--- src/rtl/i2s_quad_rx.sv ---
// i2s_quad_rx: four-line I2S master receiver. Generates a shared sck/ws pair,
// deserialises the left-channel word of every sd line in lockstep and hands the
// words out as one CH*DW bundle over a valid/ready handshake.
// Optional feature: define I2S_QUAD_RX_OVF_CNT_EN to add the 8-bit saturating
// ovf_cnt output that counts overrun pulses.
module i2s_quad_rx #(
  parameter int DW          = 16,
  parameter int CH          = 4,
  parameter int WARM_FRAMES = 2
) (
  input  logic               clk,
  input  logic               rst,
  input  logic               en,
  input  logic [7:0]         sck_period,
  output logic               sck,
  output logic               ws,
  input  logic [CH-1:0]      sd,
  output logic [CH*DW-1:0]   dout,
  output logic               dout_vld,
  input  logic               dout_rdy,
  output logic               overrun
`ifdef I2S_QUAD_RX_OVF_CNT_EN
  ,
  output logic [7:0]         ovf_cnt
`endif
);

  typedef enum logic [1:0] {
    IDLE,
    WARM,
    RUN
  } state_t;

  state_t state, state_nxt;

  logic [7:0]                period_q;
  logic [7:0]                div_q;
  logic [4:0]                slot_q;
  logic [3:0]                frame_q;
  logic [CH-1:0][DW-1:0]     shreg;
  logic                      load_pend;

  logic                      div_wrap;
  logic                      rise_tgl;
  logic                      fall_tgl;
  logic                      word_done;
  logic [4:0]                slot_nxt;

  // Decode the divider wrap into sck rising/falling toggles and spot the
  // rising toggle of slot 16, which carries the LSB of the left word.
  always_comb begin
    div_wrap  = (state != IDLE) && (div_q == period_q - 8'd1);
    rise_tgl  = div_wrap && !sck;
    fall_tgl  = div_wrap && sck;
    slot_nxt  = slot_q + 5'd1;
    word_done = rise_tgl && (slot_q == 5'd16);
  end

  // Next-state logic: en low always wins; warm-up ends once the discarded
  // frames have all delivered their left word.
  always_comb begin
    state_nxt = state;
    if (!en) begin
      state_nxt = IDLE;
    end else begin
      unique case (state)
        IDLE:    state_nxt = WARM;
        WARM:    if (word_done && (frame_q == 4'(WARM_FRAMES - 1))) state_nxt = RUN;
        RUN:     state_nxt = RUN;
        default: state_nxt = IDLE;
      endcase
    end
  end

  // State register.
  always_ff @(posedge clk or posedge rst) begin
    if (rst) state <= IDLE;
    else     state <= state_nxt;
  end

  // Bit-clock generator: divider, sck/ws toggling, slot and warm-up frame
  // counting. The half-period is captured only when leaving IDLE so that
  // sck_period changes while running have no effect.
  always_ff @(posedge clk or posedge rst) begin
    if (rst) begin
      period_q <= 8'd2;
      div_q    <= '0;
      slot_q   <= '0;
      frame_q  <= '0;
      sck      <= 1'b0;
      ws       <= 1'b0;
    end else if (!en || (state == IDLE)) begin
      div_q    <= '0;
      slot_q   <= '0;
      frame_q  <= '0;
      sck      <= 1'b0;
      ws       <= 1'b0;
      if (en) period_q <= (sck_period < 8'd2) ? 8'd2 : sck_period;
    end else begin
      if (div_wrap) begin
        div_q <= '0;
        sck   <= ~sck;
      end else begin
        div_q <= div_q + 8'd1;
      end
      if (fall_tgl) begin
        slot_q <= slot_nxt;
        ws     <= slot_nxt[4];
      end
      if (word_done && (state == WARM)) frame_q <= frame_q + 4'd1;
    end
  end

  // Per-line shift registers: only slots 1..16 carry left-channel bits
  // (one-bit I2S delay), so slot 0 and the right-channel slots are skipped.
  always_ff @(posedge clk or posedge rst) begin
    if (rst) begin
      shreg <= '0;
    end else if (en && (state == IDLE)) begin
      shreg <= '0;
    end else if (en && rise_tgl && (slot_q >= 5'd1) && (slot_q <= 5'd16)) begin
      for (int i = 0; i < CH; i++) shreg[i] <= {shreg[i][DW-2:0], sd[i]};
    end
  end

  // Output handshake: a completed word in RUN arms load_pend, and the bundle
  // is loaded one cycle later. Loading over an unaccepted bundle flags an
  // overrun; a load coinciding with a transfer keeps valid high.
  always_ff @(posedge clk or posedge rst) begin
    if (rst) begin
      dout      <= '0;
      dout_vld  <= 1'b0;
      overrun   <= 1'b0;
      load_pend <= 1'b0;
    end else if (!en || (state == IDLE)) begin
      dout_vld  <= 1'b0;
      overrun   <= 1'b0;
      load_pend <= 1'b0;
    end else begin
      load_pend <= word_done && (state == RUN);
      overrun   <= 1'b0;
      if (load_pend) begin
        dout     <= shreg;
        dout_vld <= 1'b1;
        overrun  <= dout_vld && !dout_rdy;
      end else if (dout_vld && dout_rdy) begin
        dout_vld <= 1'b0;
      end
    end
  end

`ifdef I2S_QUAD_RX_OVF_CNT_EN
  // Saturating overrun counter; survives en toggling and clears only on rst.
  always_ff @(posedge clk or posedge rst) begin
    if (rst)                             ovf_cnt <= '0;
    else if (overrun && ovf_cnt != 8'hFF) ovf_cnt <= ovf_cnt + 8'd1;
  end
`endif

endmodule

--- config.mk ---
export PLATFORM = asap7
export DESIGN_NAME = i2s_quad_rx
export DESIGN_NICKNAME = d
export VERILOG_FILES = /design/src/rtl/i2s_quad_rx.sv
export SDC_FILE = /design/constraint.sdc
export NUM_CORES = 1
export LEC_CHECK = 0
export BUFFER_PORTS_ARGS = -buffer_cell BUFx2_ASAP7_75t_R
export CAP_MARGIN = 25
export CORE_UTILIZATION = 64
export CORNER = WC
export DETAILED_ROUTE_END_ITERATION = 10
export PLACE_DENSITY_LB_ADDON = 0.12
export SLEW_MARGIN = 5
export SYNTH_ARGS = -nofsm -noshare
export SYNTH_HDL_FRONTEND = slang
export SYNTH_SLANG_ARGS = --single-unit
--- constraint.sdc ---
# times in ps, capacitances in fF
create_clock -name clk -period 3110 [get_ports clk]
set_input_delay 622 -clock clk [delete_from_list [all_inputs] [get_ports clk]]
set_output_delay 622 -clock clk [all_outputs]
set_load 2 [all_outputs]
# [After elaboration in Yosys (flattened, before gate mapping)]
# Index checks and enable logic that the tools add are counted.
[classes] addsub=4 n_lt_le_gt_ge=3 n_eq_ne=6 muxes=22 n_bitwise=2 n_reduce_logical=26
[op_table] operator="$mux 64" n=2
[op_table] operator="$mux 8" n=3
[op_table] operator="$logic_and 1x1->1" n=13
[op_table] operator="$mux 1" n=10
[op_table] operator="$mux 5" n=2
[op_table] operator="$reduce_bool 2->1" n=5
[op_table] operator="$add 8x1->8 const B" n=1
[op_table] operator="$eq 8x8->1" n=1
[op_table] operator="$lt 8x2->1 const B" n=1
[op_table] operator="$mux 4" n=2
[op_table] operator="$sub 8x1->8 const B" n=1
[op_table] operator="$pmux 2 s3" n=1
[op_table] operator="$add 5x1->5 const B" n=1
[op_table] operator="$eq 5x5->1 const B" n=1
[op_table] operator="$ge 5x1->1 const B" n=1
[op_table] operator="$le 5x5->1 const B" n=1
[op_table] operator="$add 4x1->4 const B" n=1
[op_table] operator="$eq 4x1->1 const B" n=1
[op_table] operator="$mux 2" n=2
[op_table] operator="$reduce_and 2->1" n=2
[op_table] operator="$logic_not 1->1" n=3
[op_table] operator="$ne 3x3->1 const B" n=1
[op_table] operator="$reduce_bool 3->1" n=1
[op_table] operator="$eq 2x1->1 const B" n=1
[op_table] operator="4 further kinds" n=5
[totals] regBits=160 out_inout_bits=68

# [Depth between registers and ports, before layout]
# Gate-level depths: netlist of the first run.
[logic_depth] depth_word=9 depth_mapped=9

# [Worst setup path after synthesis of the first run]
# OpenSTA, ideal clock, no wires.
[synth_timing] path_kind="input to register" startpoint="input port en" endpoint="register dout[0]" setup_time_ps=34.1 arrival_time_ps=936.3 required_time_ps=3075.9 slack_ps=2139.6 stages=7 path_cell_list="BUFx2 -> NAND2x1 -> NOR2x1 -> BUFx2 -> BUFx2 -> NAND2x1 -> OA21x2"
[synth_via] elab_chain_cells=4
[synth_lines] item="start, declared" line="13" source="input logic en,"
[synth_lines] item="$logic_not 1->1" line="135" source="end else if (!en || (state == IDLE)) begin"
[synth_lines] item="$logic_or 1x1->1" line="135"
[synth_lines] item="$not 1->1 (no line)"
[synth_lines] item="$reduce_and 2->1 (no line)"
[synth_lines] item="end signal, assigned" line="143" source="dout <= shreg;"
[synth_lines] item="end, declared" line="18" source="output logic [CH*DW-1:0] dout,"
# No other way between the ends.
# A chain may end at the register's enable or synchronous reset.

# [Final worst setup path of the first run]
[layout_timing] startpoint="input port en" endpoint="register shreg[18] (netlist bit)"
[layout_via] elab_chain_cells=4 elab_cells_between_ends=6 cone_classes="1 x mux; 5 x reduce/logical"
[layout_lines] item="$logic_and 1x1->1 (3 in a row)" line="121" source="end else if (en && rise_tgl && (slot_q >= 5'd1) && (slot_q <= 5'd16)) begin"
[layout_lines] item="$reduce_bool 2->1 (no line)"
[layout_lines] item="end signal, assigned" line="118" source="shreg <= '0;"
[layout_lines] item="end signal, assigned" line="120" source="shreg <= '0;"
[layout_lines] item="end, declared" line="40" source="logic [CH-1:0][DW-1:0] shreg;"
# Several ways; a longest one is shown, not always the timed one.

==> results of run 1 <==
## path summary, 6_finish.rpt
path                       startpoint    endpoint  slack [ps]
min in group asynchronous         rst     dout[0]         565
hold reg to reg            frame_q[0]  frame_q[0]          90
hold / removal             frame_q[0]  frame_q[0]          90
setup / recovery                   en   shreg[18]        2036
max in group asynchronous         rst    dout[38]        2286
setup reg to reg             div_q[3]   shreg[18]        2255
## stage by stage
step           area [um2]  setup WS [ps]   util  hold WS [ps]  cells
2_1_floorplan         120           1522      -          84.5    850
3_3_place_gp          125           1954  0.731          86.9    983
3_5_place_dp          125           1936  0.731          90.4    983
4_1_cts               131           2057  0.762          91.3   1015
5_1_grt               131           2034  0.762          94.9   1015
6_report              131           2036  0.762          90.2   1015
## registers in the layout (all words and copies together) (netlist names), 2 cells and up
name and flops:
dout 64, shreg 64, div_q 8, period_q 8, frame_q 4, slot_q 4, state 2
## worst max-delay path, delay by kind of cell
kind	cells	cell delay, ps
compound gates	1	77
buf+inv	2	213
simple gates	2	225
## cells by family (layout without fill, tap and decap cells)
family / Yosys count / after routing / share of synthesized area
flip-flops: 159 / 159 / 0.533
AND/OR/NAND/NOR: 221 / 221 / 0.189
buffers and inverters: 138 / 207 / 0.0702
other: 1 / 159 / 0.000387
XOR/XNOR: 14 / 14 / 0.0200
AO/OA/AOI/OAI: 159 / 159 / 0.187
## power groups by stage
stage	Sequential (uW)	Combinational (uW)	Clock, uW
floorplan	28.2	6.06	0
global placement	28.2	6.59	0
detailed placement	28.3	6.69	0
CTS	27.6	6.70	41.8
global route	27.6	7.15	43.3
finish	27.6	6.79	41.4
## cells in the final DEF, fill, tap and decap left out, types with 2 or more instances in the layout
cell type and count:
DFFASRHQNx1 159, TIEHIx1 159, BUFx2 88, INVx1 83, NAND2x1 82, OA21x2 75
AND4x1 72, AOI211x1 60, BUFx10 17, AND3x1 15, OR3x1 14, NOR2x1 9
AND5x1 9, AO21x1 9, XNOR2x2 7, XOR2x2 6, AOI21x1 5, AND2x2 4
OR2x2 4, INVx4 4, NOR3x1 3, AO31x2 3, BUFx8 3, INVx3 3
BUFx5 3, OAI21x1 2, NAND3x1 2, OR4x1 2, OR5x1 2, INVx5 2
## metal layers
| layer | share of wire | GRT usage | up-vias |
|---|---|---|---|
| M3 | 0.53 | 0.220 | 485 |
| M5 | 0.025 | 0.0274 | 0 |
| M7 | 0 | 0 | - |
| M2 | 0.34 | 0.244 | 4145 |
| M4 | 0.10 | 0.0366 | 63 |
| M1 | - | - | 2663 |
| M6 | 0 | 0 | 0 |
## layout make-up
class / instances / area, um2 / share of cell area
sequential: 159 / 60.3 / 0.461
tap: 96 / 2.80 / 0.0214
tie: 159 / 6.95 / 0.0532
inverter: 84 / 3.72 / 0.0285
clock buffer: 22 / 4.17 / 0.0319
timing repair buffer: 91 / 6.78 / 0.0519
multi-input combinational: 394 / 44.8 / 0.343
clock inverter: 10 / 1.15 / 0.00882
==> flow_metrics.py, run 1 <==
metrics = {
    "clocking": {
        "hold_buffers": 0,
        "root_buffer": "BUFx4",
        "cts-resized-gates": 0,
        "cts_buffers": 17,
        "h-tree-depth": 4,
        "post-cts-setup-buffers": 0,
        "clk-insertion-delay-late_ps": 124,
        "cts_tree": "done",
        "cts_max_path_buffers": 2,
        "cts_sinks": 159,
        "clkTransAtPathRegs_ps": 23,
    },
    "worst_setup_path": {
        "start_kind": "input pin",
        "crit_path_top_delay_cell": "BUFx2",
        "worstPathCellList": "BUFx2 > AND3x1 > NAND3x2 > BUFx2 > AOI211x1",
        "required_ps": 3203,
        "cpMostUsedCell": "BUFx2",
        "critical_path.max_stage_delay_ps": 172,
        "end_kind": "flip-flop",
        "worstSetupPathType": "in -> reg",
        "r2r.worst_path.cells": 7,
        "cp_max_fo": 35,
        "worstPathArrival_ps": 1167,
    },
    "pwr": {
        "pwr-share-clk": 0.546,
        "power.total_uw": 75.8,
        "leakagePower_uw": 1.34,
        "p_int_uw": 51.4,
        "power.share.sequential": 0.364,
        "ir_drop_v": 0.000347,
        "p_sw_frac": 0.304,
        "pwr-share-comb": 0.090,
        "powerDensity_nw_per_um2": 580,
        "power_switching_uw": 23.0,
    },
    "logic_synthesis": {
        "synth.largest_area_cell": "DFFASRHQNx1",
        "yosysUniqueCellTypes": 36,
        "yosysMostFrequentCell": "DFFASRHQNx1",
        "ys.flop_type": "DFFASRHQNx1",
        "ys_ff_latch": 159,
        "synth_top_area_share": 0.533,
        "ys.warnings.count": 1,
        "syn_inst": 692,
        "synthTopCellsByArea": "DFFASRHQNx1, AOI211x1, OA21x2, AND4x1, NAND2x1",
        "yosys-top-cells-count": "DFFASRHQNx1, INVx1, NAND2x1, OA21x2, AND4x1",
        "ys_seq_area_frac": 0.533,
        "synth.avg_cell_area_um2": 0.163,
        "synth_area_um2": 113,
        "ys_async_sr_fraction": 1.00,
    },
    "grt": {
        "grt_pass1_wl_um": 3280,
        "grt_overflow": 0,
        "grt_max_degree": 87,
        "grtUsageTotal": 0.107,
        "grt_pass1_vias": 6829,
    },
    "timing": {
        "tightestPinTransition_ps": 290,
        "period_minus_slack_ps": 1074,
        "finalHoldViolCount": 0,
        "max_freq_mhz": 931,
        "setup_viol": 0,
        "max_slew_margin": 0.0926,
        "period_share": 0.345,
        "finalClockSkew_ps": 8.43,
        "rsz0062_at_grt": "false",
        "final_max_slew_viol_count": 0,
        "finalSetupTns_ps": 0,
    },
    "final_layout": {
        "nFillCells": 832,
        "drive_above_1_share": 0.248,
        "diodes": 0,
        "syn_to_final_growth_pct": 15.6,
        "nNetsFinal": 922,
    },
    "drt": {
        "drc": 0,
        "drt-vias-per-instance": 7.25,
        "drtIter0Drc": 263,
        "wirelength_um": 1990,
        "wl_m2_um": 681,
        "route.m3.wl_um": 1050,
        "dr.pass1.iters": 6,
        "vias": 7356,
        "routed-wl-m4_um": 208,
        "wl_per_cell_um": 1.96,
        "ant_nets": 0,
    },
    "die": {
        "dieArea_um2": 234,
        "core_area_um2": 171,
        "io_pins": 84,
        "die_h_um": 15.3,
        "start_util": 0.659,
        "fp-row-count": 48,
        "fp.dieW_um": 15.3,
    },
    "place": {
        "gp_congestion": 0.540,
        "hpwl_um": 1300,
        "io_buffers": 83,
    },
    "run_status": {
        "status": "complete, no violations",
    },
    "job": {
        "max_cap_viol_count": 0,
    },
    "min_path": {
        "hold_path.class": "reg -> reg",
        "hold_depth": 1,
    },
}
Note: power is estimated with default switching activity, not from simulation.
==> run 2, diff against run 1 <==
--- a/config.mk
+++ b/config.mk
@@ -7,7 +7,7 @@
 export LEC_CHECK = 0
 export BUFFER_PORTS_ARGS = -buffer_cell BUFx2_ASAP7_75t_R
 export CAP_MARGIN = 25
-export CORE_UTILIZATION = 64
+export CORE_UTILIZATION = 54
 export CORNER = WC
 export DETAILED_ROUTE_END_ITERATION = 10
 export PLACE_DENSITY_LB_ADDON = 0.12
==> constraint.sdc (replaced) <==
# times in ps, capacitances in fF
create_clock -name clk -period 924 [get_ports clk]
set_input_delay 184.8 -clock clk [delete_from_list [all_inputs] [get_ports clk]]
set_output_delay 184.8 -clock clk [all_outputs]
set_load 2 [all_outputs]
==> run 2 against run 1 <==
Effect of this change: cell area rose by 0.74%; utilization fell by 12 points; setup slack got worse by 1800 ps; wire length rose by 0.70%; combinational power rose to 3.0 times the previous value; clock power rose to 3.3 times the previous value; non-clock buffer count rose by 6; count of clock-buffer cells in the layout fell by 1; via count fell by 0.91%; sequential share of layout area fell by 0.34 points; hold slack got worse by 1.9 ps.
==> flow_metrics.py, run 2 (same netlist as run 1, synthesis figures left out) <==
metrics = {
    "run_status": {
        "status": "complete, no violations",
    },
    "die": {
        "dieArea_um2": 271,
        "fp.dieW_um": 16.5,
        "io_pins": 84,
        "core_area_um2": 206,
        "fp-row-count": 53,
        "die_h_um": 16.5,
        "start_util": 0.548,
    },
    "worst_setup_path": {
        "critical_path.max_stage_delay_ps": 145,
        "r2r-start": "period_q[1]",
        "worstPathCellList": "AND4x1 > XNOR2x2 > AOI21x1 > AND2x2 > BUFx2 > AND5x1 > AO21x1",
        "worstSetupPathType": "reg -> reg",
        "reg2reg_slack_ps": 193,
        "r2r_end": "shreg[16]",
        "path_buf_inv": 1,
        "cp_max_fo": 43,
        "end_kind": "flip-flop",
        "r2r.worst_path.cells": 7,
        "startpoint": "period_q[1]",
        "path_delay_family": "simple AND/OR/NAND/NOR gates",
        "start_kind": "flip-flop",
        "required_ps": 1014,
        "crit_path_top_delay_cell": "AND2x2",
        "worstPathArrival_ps": 821,
    },
    "timing": {
        "finalHoldViolCount": 0,
        "setup_viol": 0,
        "max_freq_mhz": 1370,
        "finalSetupTns_ps": 0,
        "period_minus_slack_ps": 731,
        "final_max_slew_viol_count": 0,
        "period_share": 0.791,
        "hold_slack_ps": 88.3,
        "tightestPinTransition_ps": 270,
        "max_slew_margin": 0.157,
        "finalClockSkew_ps": 8.83,
        "rsz0062_at_grt": "false",
    },
    "final_layout": {
        "diodes": 0,
        "syn_to_final_growth_pct": 16.4,
        "drive_above_1_share": 0.253,
        "layout_common_cells": "DFFASRHQNx1, TIEHIx1, BUFx2, INVx1, NAND2x1",
        "reg.largest.list": "dout x64, shreg x64",
        "nNetsFinal": 928,
    },
    "drt": {
        "drtIter0Drc": 287,
        "wl_per_cell_um": 1.94,
        "vias": 7289,
        "drc": 0,
        "drt-vias-per-instance": 7.07,
        "dr.pass1.iters": 4,
        "ant_nets": 0,
        "wirelength_um": 2000,
    },
    "clocking": {
        "cts_sinks": 159,
        "cts_max_path_buffers": 2,
        "clkTransAtPathRegs_ps": 25,
        "h-tree-depth": 4,
        "post-cts-setup-buffers": 0,
        "cts_tree": "done",
        "cts-resized-gates": 0,
        "clk-insertion-delay-late_ps": 125,
        "cts_buffers": 17,
        "hold_buffers": 0,
        "root_buffer": "BUFx4",
    },
    "grt": {
        "globalRoutem3Util": 0.186,
        "gr-usage-m4": 0.0280,
        "busiest_layer": "M2",
        "grt_pass1_wl_um": 3310,
        "grt_max_degree": 96,
        "grt_util_m2": 0.218,
        "grtUsageTotal": 0.0932,
        "grt_overflow": 0,
        "grt_pass1_vias": 6884,
    },
    "min_path": {
        "min_delay_worst_endpoint": "overrun",
        "holdCritStartpoint": "dout_rdy",
        "hold_path.class": "in -> reg",
        "hold_depth": 3,
    },
    "job": {
        "max_cap_viol_count": 0,
    },
    "pwr": {
        "powerDensity_nw_per_um2": 1900,
        "leakagePower_uw": 1.36,
        "ir_drop_v": 0.000950,
    },
    "place": {
        "hpwl_um": 1310,
        "io_buffers": 83,
        "gp_congestion": 0.543,
    },
}
-- run 2: cell count changes in the layout (fill, tap and decap cells not counted), sizes merged --
cell	before	now
BUF	113	118
CKINVDC	1	2
-- run 2: how the worst max path moves through the flow --
stage	cells past startpoint	slack, ps	endpoint
floorplan	1	255	period_q[1]
global placement	7	223	shreg[0]
detailed placement	7	207	shreg[0]
CTS	7	202	shreg[0]
global route	7	174	shreg[16]
finish	7	193	shreg[16]
-- run 2: layout make-up --
cell class / count / area [um2]
Multi-Input combinational cell: 394 / 44.8
Clock buffer: 21 / 3.99
Inverter: 84 / 3.75
Clock inverter: 11 / 1.37
Timing Repair Buffer: 97 / 7.38
Tap cell: 106 / 3.09
Sequential cell: 159 / 60.3
Fill cell: 1082 / 74.7
Tie cell: 159 / 6.95
-- run 2: layer usage --
| layer | up-vias | routed length (um) |
|---|---|---|
| M2 | 4134 | 760 |
| M3 | 416 | 1010 |
| M4 | 65 | 173 |
| M1 | 2674 | - |
| M7 | - | 0 |
| M5 | 0 | 62 |
| M6 | 0 | 0 |
-- run 2: power by group --
part	switching [uW]	internal (uW)	total, uW
Sequential	1.71	90.2	92.2
Clock	62.6	74.4	137
Combinational	14.0	5.69	20.6
Total	78.3	170	250
-- run 2: worst register-to-register path, stage by stage (launching register included) --
cell and delay (ps):
DFFASRHQNx1 118, AND4x1 76, XNOR2x2 64, AOI21x1 39, AND2x2 145, BUFx2 143, AND5x1 85, AO21x1 27
-- run 2: through the flow --
stage               setup WS, ps  total power (uW)  std cells   util  instance area, um2
finish                       193               250       1031  0.638                 132
global route                 174               258       1031  0.638                 132
CTS                          202               251       1031  0.638                 132
detailed placement           207               115        999  0.612                 126
global placement             223               115        999  0.612                 126
floorplan                    255               112        850      -                 120
==> run 3, diff against run 2 <==
==> constraint.sdc (replaced) <==
# times in ps, capacitances in fF
create_clock -name clk -period 670 [get_ports clk]
set_input_delay 134 -clock clk [delete_from_list [all_inputs] [get_ports clk]]
set_output_delay 134 -clock clk [all_outputs]
set_load 2 [all_outputs]
==> run 3 against run 2 <==
Effect of this change: sequential share of layout area about the same; maximum frequency increased by 19%; cell area about the same; clock power increased by 40%; critical endpoint is now shreg[8]; sequential power increased by 38%; highest routed layer unchanged; global-route usage about the same.
==> flow_metrics.py, run 3 (same netlist as run 1, synthesis figures left out) <==
metrics = {
    "run_status": {
        "status": "complete, no violations",
    },
    "timing": {
        "setup_viol": 0,
        "tightestPinTransition_ps": 235,
        "finalSetupTns_ps": 0,
        "period_share": 0.919,
        "finalHoldViolCount": 0,
        "finalClockSkew_ps": 8.84,
        "final_max_slew_viol_count": 0,
        "max_freq_mhz": 1620,
        "rsz0062_at_grt": "false",
        "period_minus_slack_ps": 616,
        "max_slew_margin": 0.265,
    },
    "pwr": {
        "p_int_uw": 242,
        "power.share.sequential": 0.366,
        "powerDensity_nw_per_um2": 2640,
        "power_switching_uw": 104,
        "leakagePower_uw": 1.36,
        "pwr-share-clk": 0.552,
        "pwr-share-comb": 0.082,
        "p_sw_frac": 0.300,
        "ir_drop_v": 0.00134,
    },
    "drt": {
        "drc": 0,
        "wl_per_cell_um": 1.94,
        "routed-wl-m4_um": 169,
        "wirelength_um": 2000,
        "drtIter0Drc": 173,
        "wl_m2_um": 757,
        "highest_layer": "M5",
        "vias": 7278,
        "dr.pass1.iters": 3,
        "drt-vias-per-instance": 7.07,
        "route.m3.wl_um": 1030,
        "ant_nets": 0,
    },
    "grt": {
        "grtUsageTotal": 0.0928,
        "grt_max_degree": 98,
        "grt_pass1_vias": 6739,
        "grt_overflow": 0,
        "grt_pass1_wl_um": 3280,
    },
    "final_layout": {
        "nNetsFinal": 927,
        "reg.largest.list": "dout x64, shreg x64",
        "final_cells": 1029,
        "drive_above_1_share": 0.251,
        "syn_to_final_growth_pct": 16.3,
        "diodes": 0,
        "nFillCells": 1063,
        "layout_common_cells": "DFFASRHQNx1, TIEHIx1, BUFx2, INVx1, NAND2x1",
    },
    "clocking": {
        "clk-insertion-delay-late_ps": 124,
        "cts_sinks": 159,
        "root_buffer": "BUFx4",
        "cts_buffers": 17,
        "cts_max_path_buffers": 2,
        "cts-resized-gates": 0,
        "cts_tree": "done",
        "hold_buffers": 0,
        "h-tree-depth": 4,
        "clkTransAtPathRegs_ps": 25,
        "post-cts-setup-buffers": 0,
    },
    "worst_setup_path": {
        "worstPathArrival_ps": 722,
        "crit_path_top_delay_cell": "DFFASRHQNx1",
        "reg2reg_slack_ps": 54,
        "critical_path.max_stage_delay_ps": 114,
        "worstSetupPathType": "reg -> reg",
        "start_kind": "flip-flop",
        "worstPathCellList": "AND4x1 > XNOR2x2 > AOI21x1 > AND2x2 > BUFx3 > AND4x1 > AOI211x1",
        "required_ps": 776,
        "end_kind": "flip-flop",
        "cpMostUsedCell": "AND4x1",
        "cp_max_fo": 32,
    },
    "die": {
        "dieArea_um2": 271,
        "io_pins": 84,
        "core_area_um2": 206,
        "die_h_um": 16.5,
        "start_util": 0.548,
        "fp.dieW_um": 16.5,
        "fp-row-count": 53,
    },
    "job": {
        "max_cap_viol_count": 0,
    },
    "place": {
        "gp_congestion": 0.559,
        "post-place-cells": 998,
        "hpwl_um": 1320,
        "io_buffers": 83,
    },
    "min_path": {
        "hold_path.class": "in -> reg",
    },
}
## run 3: power by group through the flow
stage                     clock, uW  combinational (uW)  sequential, uW
after floorplan                   0                24.9             130
after global placement            0                27.9             130
after detailed placement          0                28.2             130
after CTS                       193                28.2             127
after global routing            201                30.1             127
final                           192                28.4             127
## run 3: final timing paths
check                             from          to  cells past startpoint
min in group asynchronous          rst     dout[5]                      2
max                        period_q[0]    shreg[8]                      7
min reg2reg                 frame_q[0]  frame_q[0]                      1
max reg2reg                period_q[0]    shreg[8]                      7
min                           dout_rdy     overrun                      3
max in group asynchronous          rst   shreg[37]                      3
## run 3: area by class of cell
type                    count  area [um2]  area share
flip-flops and latches    159        60.3       0.458
multi-input cells         394        44.8       0.341
repair buffers             96        7.44      0.0565
tie cells                 159        6.95      0.0529
clock buffers              25        4.45      0.0338
inverters                  84        3.75      0.0285
well taps                 106        3.09      0.0235
clock inverters             6       0.773     0.00588
## run 3: routing by layer
metal | GRT usage | vias up
M1 | - | 2672
M2 | 0.217 | 4146
M4 | 0.0271 | 55
M3 | 0.190 | 405
M6 | 0 | 0
M5 | 0.0227 | 0
M7 | 0 | -
## run 3: through the flow
| stage | hold slack (ps) | util | setup slack (ps) | total power, uW | cell area [um2] |
|---|---|---|---|---|---|
| floorplan | 84.5 | - | 51.7 | 155 | 120 |
| global route | 31.9 | 0.637 | 38.1 | 358 | 132 |
| finish | 37.1 | 0.637 | 54.0 | 347 | 132 |
| global placement | 90.0 | 0.612 | 79.6 | 158 | 126 |
| detailed placement | 90.5 | 0.612 | 70.3 | 158 | 126 |
| CTS | 34.7 | 0.637 | 65.1 | 349 | 132 |
## run 3: critical path, delay by kind of cell, from the launching register on
kind	cells	cell delay, ps
compound gates	2	58
xor+xnor	1	63
buf+inv	1	102
flops	1	114
simple gates	3	246
